### src/rtl/rot_input_ctrl.sv
// Rotary-encoder and push-button front end: synchronizes raw contacts, filters the
// quadrature pair into rotation steps and debounces the encoder push contact into scale changes.
module rot_input_ctrl #(
   parameter logic [19:0] DEB_MAX  = 20'hFFFFE,
   parameter logic [3:0]  IDX_MAX  = 4'h7,
   parameter logic [2:0]  SCAL_MAX = 3'h5
) (
   input  logic       clk,
   input  logic       reset,
   input  logic       rot_A,
   input  logic       rot_B,
   input  logic       rot_dwn,
   input  logic       dir_sel,
   input  logic       BTN0,
   input  logic       BTN1,
   input  logic       BTN2,
   output logic [2:0] pattn,
   output logic [2:0] pattn_scal,
   output logic [3:0] rot_indx,
   output logic       step_pulse,
   output logic       step_dir,
   output logic       press_pulse
);

   logic [1:0]  ab_meta_r;
   logic [1:0]  ab_sync_r;
   logic [4:0]  misc_meta_r;
   logic [4:0]  misc_sync_r;
   logic        a_s;
   logic        b_s;
   logic        dwn_s;
   logic        dir_s;
   logic        btn0_s;
   logic        btn1_s;
   logic        btn2_s;
   logic        deb_a_r;
   logic        deb_b_r;
   logic        deb_a_d_r;
   logic        step_s;
   logic [19:0] cnt_r;
   logic        at_max_r;
   logic [2:0]  pattn_r;
   logic [2:0]  pattn_scal_r;
   logic [3:0]  rot_indx_r;
   logic        step_pulse_r;
   logic        step_dir_r;
   logic        press_pulse_r;

   function automatic logic [3:0] idx_inc(input logic [3:0] v);
      if (v >= IDX_MAX) idx_inc = 4'd0;
      else              idx_inc = v + 4'd1;
   endfunction

   function automatic logic [3:0] idx_dec(input logic [3:0] v);
      if (v == 4'd0) idx_dec = IDX_MAX;
      else           idx_dec = v - 4'd1;
   endfunction

   // Two-flop synchronizers; the quadrature pair idles high so it resets to 1.
   always_ff @(posedge clk or negedge reset) begin
      if (!reset) begin
         ab_meta_r   <= 2'b11;
         ab_sync_r   <= 2'b11;
         misc_meta_r <= 5'b00000;
         misc_sync_r <= 5'b00000;
      end else begin
         ab_meta_r   <= {rot_A, rot_B};
         ab_sync_r   <= ab_meta_r;
         misc_meta_r <= {rot_dwn, dir_sel, BTN0, BTN1, BTN2};
         misc_sync_r <= misc_meta_r;
      end
   end

   assign a_s    = ab_sync_r[1];
   assign b_s    = ab_sync_r[0];
   assign dwn_s  = misc_sync_r[4];
   assign dir_s  = misc_sync_r[3];
   assign btn0_s = misc_sync_r[2];
   assign btn1_s = misc_sync_r[1];
   assign btn2_s = misc_sync_r[0];

   // Quadrature filter: matching contacts move deb_a, mismatching ones move deb_b.
   always_ff @(posedge clk or negedge reset) begin
      if (!reset) begin
         deb_a_r   <= 1'b1;
         deb_b_r   <= 1'b1;
         deb_a_d_r <= 1'b1;
      end else begin
         deb_a_d_r <= deb_a_r;
         case ({a_s, b_s})
            2'b11:   deb_a_r <= 1'b1;
            2'b00:   deb_a_r <= 1'b0;
            2'b01:   deb_b_r <= 1'b1;
            2'b10:   deb_b_r <= 1'b0;
            default: begin
               deb_a_r <= deb_a_r;
               deb_b_r <= deb_b_r;
            end
         endcase
      end
   end

   assign step_s = deb_a_r & ~deb_a_d_r;

   // Rotation index with wrap in both directions.
   always_ff @(posedge clk or negedge reset) begin
      if (!reset) begin
         rot_indx_r   <= 4'd0;
         step_pulse_r <= 1'b0;
         step_dir_r   <= 1'b0;
      end else begin
         step_pulse_r <= step_s;
         if (step_s) begin
            step_dir_r <= ~deb_b_r;
            rot_indx_r <= deb_b_r ? idx_dec(rot_indx_r) : idx_inc(rot_indx_r);
         end
      end
   end

   // Press debounce: saturating hold counter, one pulse when it first reaches the limit.
   always_ff @(posedge clk or negedge reset) begin
      if (!reset) begin
         cnt_r         <= 20'd0;
         at_max_r      <= 1'b0;
         press_pulse_r <= 1'b0;
      end else begin
         if (!dwn_s)                cnt_r <= 20'd0;
         else if (cnt_r < DEB_MAX)  cnt_r <= cnt_r + 20'd1;
         else                       cnt_r <= cnt_r;
         at_max_r      <= (cnt_r == DEB_MAX);
         press_pulse_r <= (cnt_r == DEB_MAX) & ~at_max_r;
      end
   end

   // Scale step follows the press strobe; 0 is only left by growing.
   always_ff @(posedge clk or negedge reset) begin
      if (!reset) begin
         pattn_scal_r <= 3'd0;
      end else if (press_pulse_r) begin
         if (dir_s && (pattn_scal_r < SCAL_MAX))       pattn_scal_r <= pattn_scal_r + 3'd1;
         else if (!dir_s && (pattn_scal_r > 3'd1))     pattn_scal_r <= pattn_scal_r - 3'd1;
         else                                          pattn_scal_r <= pattn_scal_r;
      end
   end

   // Pattern latch with BTN0 highest priority; holds when no button is pressed.
   always_ff @(posedge clk or negedge reset) begin
      if (!reset) begin
         pattn_r <= 3'b000;
      end else begin
         if (btn0_s)      pattn_r <= 3'b001;
         else if (btn1_s) pattn_r <= 3'b010;
         else if (btn2_s) pattn_r <= 3'b100;
         else             pattn_r <= pattn_r;
      end
   end

   assign pattn       = pattn_r;
   assign pattn_scal  = pattn_scal_r;
   assign rot_indx    = rot_indx_r;
   assign step_pulse  = step_pulse_r;
   assign step_dir    = step_dir_r;
   assign press_pulse = press_pulse_r;

endmodule

### config.mk
export PLATFORM = ihp-sg13g2
export DESIGN_NAME = rot_input_ctrl
export DESIGN_NICKNAME = d
export VERILOG_FILES = /design/src/rtl/rot_input_ctrl.sv
export SDC_FILE = /design/constraint.sdc
export NUM_CORES = 1
export LEC_CHECK = 0
export BUFFER_PORTS_ARGS = -buffer_cell sg13g2_buf_4
export CORE_MARGIN = 17
export CORE_UTILIZATION = 30
export CTS_BUF_LIST = sg13g2_buf_16
export DETAILED_ROUTE_END_ITERATION = 10
export SYNTH_ARGS = -nofsm -noshare
export SYNTH_HDL_FRONTEND = slang
export SYNTH_SLANG_ARGS = --single-unit
### constraint.sdc
create_clock -name clk -period 2.9 [get_ports clk]
set_clock_uncertainty 0.05 [all_clocks]
set_input_delay 0.145 -clock clk [delete_from_list [all_inputs] [get_ports clk]]
set_output_delay 0.145 -clock clk [all_outputs]
set_load 0.02 [all_outputs]
==> results.toml, run 1 <==
[logic_synthesis]
synth_ff_type = "dfrbpq_1"
syn_inst = 232
yosys.cell_types.count = 28
yosysTopAreaCell = "dfrbpq_1"
ys_top_cells_by_area = "dfrbpq_1 (58%), mux2_1 (6.3%), nor2_1 (4.0%), and2_1 (3.8%), o21ai_1 (2.9%)"
synth_fp_nets = 241
ys.warnings.count = 1
postSynthAreaPerCell_um2 = 18.6
synth_seq_area_share_pct = 58.0
synth_seq_cells = 51
yosysTopAreaCellShare_pct = 58.0
syn-cell-area_um2 = 4310

[critical_path]
path_class = "flop to flop"
crit_top_cell = "buf_1"
path_delay_family = "simple AND/OR/NAND/NOR gates"
max_stage_delay_ns = 0.26
critPathRequiredTime_ns = 2.89
cp_slowest_cell = "nand4_1"
crit_fanout = 8
worst-path-buf-inv = 2
critical_path.cell_chain = "nand4_1, nor4_2, buf_1, buf_1, nor4_1, mux2_1"
critPathCaptureType = "flop"
cp.arrival_ns = 1.53
start_kind = "flop"

[timing]
tightest_slew_ns = 0.403
fin_tns_setup_ns = 0
setup_viol = 0
post-route-period-util_pct = 53.0
rsz0062_at_grt = "no"
layout_min_cycle_time_ns = 1.54
fmaxAchievable_mhz = 650
hold_violations = 0
drv_slew = 0
relSlewSlack_pct = 83.9
drv_fanout = 0

[floorplanning]
num_io_pins = 22
die_area_um2 = 23700
rows = 31
die_x_um = 154
core_um2 = 14000
dieHeight_um = 154
tap_cells = 0
start_util_pct = 30.7

[finish]
stdcell_area_um2 = 5110
antenna_cells = 0
area_growth_syn_to_layout_pct = 18.7
fin_nets = 284
drive_above_1_share_pct = 12.9
fill_cells = 863

[global_route]
grt_pass1_wl_mm = 10.1
grt_overflow = 0
grt_usage_pct = 3.74
grt_pass1_vias = 1728
grt_max_degree = 9
antenna_found_initial = 0

[min_path]
hp-class = "input pin to flop"

[placed_design]
io_buffers = 21
gp_congestion = 0.443
place_area_um2 = 4640
hpwlAfterDp_mm = 4.44

[routing]
detail-route-antenna-nets = 0
wl_mm = 6.01
remaining_drc_errors = 0
post_drt_via_cell_ratio = 6.00
wl_metal2_mm = 3.29
drt-initial-drc-count = 55
wl_metal4_um = 34
post_drt_wl_per_cell_um = 21.6
vias = 1668
firstDrtPassIters = 4
wl_metal3_mm = 2.69

[cts]
h-tree-depth = 3
cts_made_buffers = 9
root_buffer = "buf_16"
cts_hold_buffers = 0
cts_max_path_buffers = 2
cts.repair.resized = 0
postCtsSetupBuffers = 0
clkTransAtPathRegs_ns = 0.02
cts_sinks = 51
clk_latency_ns = 0.16
cts_tree = "built"

[job]
drv_cap = 0

[power]
power.density_nw_per_um2 = 355
irDropWorstVdd_uv = 6090
leakagePower_nw = 591

[status]
status = "finished, final reports clean"
==> worst register-to-register path: stages, from the launching register on <==
cell and delay, ns:
dfrbpq_1 0.22, nand4_1 0.26, nor4_2 0.22, buf_1 0.24, buf_1 0.20, nor4_1 0.09
mux2_1 0.14
==> cells in the final DEF (no fill, tap or decap), drive strengths merged <==
master	instances
a21o	3
a221oi	1
or4	2
nor4	5
xnor2	1
inv	19
o21ai	14
and2	18
mux2	15
a22oi	4
and3	1
nand3	7
dlygate4sd3	2
or2	1
dfrbpq	51
or3	3
nor3	11
nand2	11
nor2	24
nand4	9
buf	47
nand2b	4
and4	2
nor2b	7
a21oi	16
==> per-stage QoR <==
step                      hold slack [ns]  utilization, %  power [mW]  std cells  setup slack [ns]
after floorplan                     0.127               -        1.10        232              1.65
after global placement              0.135            33.2        1.16        262              1.42
after detailed placement            0.134            33.2        1.16        262              1.38
after CTS                         0.00352            36.3        1.83        276              1.35
after global routing             0.000240            36.5        1.87        278              1.26
final                              0.0210            36.5        1.81        278              1.36
==> cells by family (layout without fill, tap and decap cells) <==
kind of cell / after synthesis / in the layout / share of synthesized area (%)
simple gates: 105 / 105 / 22.4
flops: 51 / 51 / 58.0
compound gates: 38 / 38 / 9.06
buf+inv: 22 / 68 / 3.88
mux: 15 / 15 / 6.32
xor+xnor: 1 / 1 / 0.337
==> worst paths after layout <==
path                              startpoint        endpoint  slack (ns)  depth (start not counted)
worst max-delay path               cnt_r[12]       cnt_r[15]        1.36                          6
worst min-delay path                 rot_dwn  misc_meta_r[4]        0.02                          1
worst max register to register     cnt_r[12]       cnt_r[15]        1.36                          6
worst min register to register  ab_meta_r[1]    ab_sync_r[1]        0.14                          0
max in group asynchronous              reset        at_max_r        1.88                          4
min in group asynchronous              reset  misc_meta_r[4]        0.13                          1
==> synthesized netlist by cell type (4+ instances only) <==
cell type / n
a21oi_1: 12
a21oi_2: 4
a22oi_1: 4
and2_1: 18
buf_1: 6
dfrbpq_1: 51
inv_1: 14
mux2_1: 15
nand2_1: 11
nand2b_1: 4
nand3_1: 7
nand4_1: 9
nor2_1: 24
nor2b_1: 7
nor3_1: 11
nor4_1: 4
o21ai_1: 14
==> power by group <==
part	switching, mW	internal, mW
sequential	0.0301	0.998
clock	0.203	0.456
combinational	0.0649	0.0623
==> per-layer routing <==
layer   GRT usage, %  up-vias  part of all wire (%)
Metal2          9.32      726                    55
Metal1             -      936                     -
Metal3          6.02        6                    45
Metal4             0        0                  0.57
Metal5             0        -                     0
==> flip-flops by register name, summed over array words and instances, names as in the netlist <==
signal and count:
rot_indx 4, pattn 3, deb_a_r 1, ab_meta_r 2, deb_b_r 1, deb_a_d_r 1, press_pulse 1, pattn_scal 3
step_dir 1, cnt_r 20, at_max_r 1, step_pulse 1, ab_sync_r 2, misc_sync_r 5, misc_meta_r 5
==> final cells by class <==
| class | instances | area (µm²) | area share [%] |
|---|---|---|---|
| flip-flops and latches | 51 | 2500 | 48.9 |
| multi-input cells | 159 | 1640 | 32.1 |
| repair buffers | 40 | 461 | 9.02 |
| clock buffers | 9 | 408 | 7.99 |
| inverters | 14 | 76.2 | 1.49 |
| clock inverters | 5 | 27.2 | 0.532 |
Power figures use the tool's default switching activity.
==> inputs of run 2 (changes only) <==
- ABC_AREA: unset -> 1
- clock period: 2.9 -> 1.3 ns (I/O delays scaled with it)
==> run 2 against run 1 <==
  * Sequential share of layout area is 0.88 points higher
  * Maximum frequency is 26% higher
  * Via count is 2.0% higher
  * Final cell count is 7.2% higher
  * Synthesized cell count is 5.2% higher
  * Clock power is 120% higher
  * Worst hold slack better by 0.033 ns
  * Clock-buffer cell count stayed put
  * Final area is 1.8% lower
  * First-iteration DRC count is 7.3% higher
  * Worst setup slack worse by 1.3 ns
  * Global-route usage is 0.35 points higher
==> results.toml, run 2 <==
[critical_path]
critical_path.cell_chain = "nand2_2, nor2_2, nand3_1, buf_4, nor3_2, nand3_1, a21oi_1"
critPathRequiredTime_ns = 1.29
critPathCaptureType = "flop"
r2r_cells = 7
worst-path-buf-inv = 1
cp_slowest_cell = "dfrbpq_1"
cp.arrival_ns = 1.20
path_delay_family = "simple AND/OR/NAND/NOR gates"
max_stage_delay_ns = 0.22
timing.rr.start = "cnt_r[1]"
ff2ff_setup_slack_ns = 0.08
crit_fanout = 6
crit_top_cell = "nand3_1"
start_kind = "flop"
path_class = "flop to flop"
timing.rr.end = "cnt_r[15]"

[cts]
h-tree-depth = 3
clk_latency_ns = 0.16
cts_sinks = 51
cts_max_path_buffers = 2
root_buffer = "buf_16"
cts_made_buffers = 9
clkTransAtPathRegs_ns = 0.02
cts_tree = "built"

[logic_synthesis]
synth.most_common_cell = "dfrbpq_1"
postSynthAreaPerCell_um2 = 16.6
ys_top_cells_by_area = "dfrbpq_1 (62%), nand2_1 (6.8%), inv_1 (5.8%), nor2_1 (5.0%), a21oi_1 (3.1%)"
yosysTopAreaCell = "dfrbpq_1"
synth_seq_cells = 51
yosys.cell_types.count = 24
synth_seq_area_share_pct = 61.6
syn_inst = 244
yosysTopAreaCellShare_pct = 61.6
synth_ff_type = "dfrbpq_1"
netlist_top_cells_count = "dfrbpq_1 (51), inv_1 (43), nand2_1 (38)"
ys.warnings.count = 1
synth_fp_nets = 253
syn-cell-area_um2 = 4060

[routing]
firstDrtPassIters = 4
vias = 1701
drt-initial-drc-count = 59
remaining_drc_errors = 0
post_drt_wl_per_cell_um = 20.3
post_drt_via_cell_ratio = 5.71
wl_mm = 6.04
detail-route-antenna-nets = 0

[timing]
fin_tns_setup_ns = 0
drv_slew = 0
setup_viol = 0
drv_fanout = 0
layout_min_cycle_time_ns = 1.22
post-route-period-util_pct = 93.6
holdWs_ns = 0.0542
relSlewSlack_pct = 90.9
fmaxAchievable_mhz = 821
tightest_slew_ns = 0.227
rsz0062_at_grt = "yes"
hold_violations = 0

[floorplanning]
rows = 30
die_x_um = 150
dieHeight_um = 150
num_io_pins = 22
die_area_um2 = 22600
tap_cells = 0
core_um2 = 13100
start_util_pct = 30.9

[finish]
antenna_cells = 0
regArea_um2 = 2500
largestRegisters = "cnt_r (20), misc_meta_r (5), misc_sync_r (5)"
most-common-layout-cells = "dfrbpq_1 (51), inv_1 (48), nand2_1 (37), nor2_1 (27), buf_4 (23)"
area_growth_syn_to_layout_pct = 23.8
fill_cells = 824
largest_register_ffs = 20
stdcell_area_um2 = 5020
regMostFlops = "cnt_r"
final_common_cell = "dfrbpq_1"
final_core_util_pct = 38.3
drive_above_1_share_pct = 16.8
fin_nets = 304
multi_input_area_um2 = 1300
instances_no_fill = 298

[status]
status = "finished, final reports clean"

[global_route]
grt_max_degree = 9
grt_pass1_wl_mm = 10.2
grt_overflow = 0
grt_usage_pct = 4.09
grt_pass1_vias = 1710
antenna_found_initial = 0

[power]
irDropWorstVdd_uv = 30600
leakagePower_nw = 534
power.density_nw_per_um2 = 798

[placed_design]
place_area_um2 = 4420
dp_cells = 273
io_buffers = 21
gp_congestion = 0.482
hpwlAfterDp_mm = 4.56

[job]
drv_cap = 0

[min_path]
hp-class = "input pin to async pin"
==> run 2: changes by cell type in the layout (fill, tap and decap cells not counted), moves of 5 or more <==
cell           previous run  this run
nor2_2                    0         7
nand2_2                   0         5
nor2b_1                   7         2
nand4_1                   9         1
inv_1                    19        48
nand2_1                  11        37
and2_1                   18         3
buf_1                    17        10
dlygate4sd3_1             2         7
mux2_1                   15         0
==> run 2: kinds of logic (layout without fill, tap and decap cells) <==
family,count (synthesis),count (layout),share of synthesized area [%]
compound gates,37,37,9.03
xor+xnor,4,4,1.43
buf+inv,47,101,6.58
simple gates,105,105,21.3
flops,51,51,61.6
==> run 2: final cells by class <==
cell class,count,area share (%)
clock buffers,9,8.13
clock inverters,5,0.542
inverters,44,4.81
multi-input cells,146,25.8
flip-flops and latches,51,49.8
repair buffers,43,10.9
==> run 2: timing repair <==
item                                    in CTS  in global routing
endpoints found under the setup margin       0                 12
gates resized for setup                      0                  2
hold buffers                                 7                  0
endpoints found under the hold margin        7                  0
setup buffers                                0                  4
==> run 2: worst max path at each step <==
stage / startpoint / end / slack (ns) / cells after the start
6_report: cnt_r[1] / cnt_r[15] / 0.08 / 7
5_1_grt: cnt_r[1] / cnt_r[15] / -0.02 / 7
4_1_cts: cnt_r[1] / cnt_r[18] / 0.04 / 8
3_5_place_dp: cnt_r[1] / cnt_r[15] / 0.05 / 6
3_3_place_gp: cnt_r[1] / cnt_r[18] / 0.03 / 8
2_1_floorplan: cnt_r[1] / cnt_r[18] / 0.25 / 8
==> run 2: report_power, final <==
group	internal, mW	switching, mW
combinational	0.126	0.141
clock	1.02	0.449
sequential	2.23	0.0480
==> run 2: per-layer routing <==
layer | GRT usage (%) | vias to the layer above | wire length (µm)
Metal1 | - | 921 | -
Metal2 | 10.6 | 762 | 3360
Metal3 | 6.22 | 18 | 2620
Metal4 | 0 | 0 | 57
Metal5 | 0 | - | 0
==> run 2: per-stage QoR <==
step | power, mW | worst slack (ns)
2_1_floorplan | 2.41 | 0.253
3_3_place_gp | 2.54 | 0.0343
3_5_place_dp | 2.55 | 0.0520
4_1_cts | 4.04 | 0.0375
5_1_grt | 4.14 | -0.0200
6_report | 4.01 | 0.0826
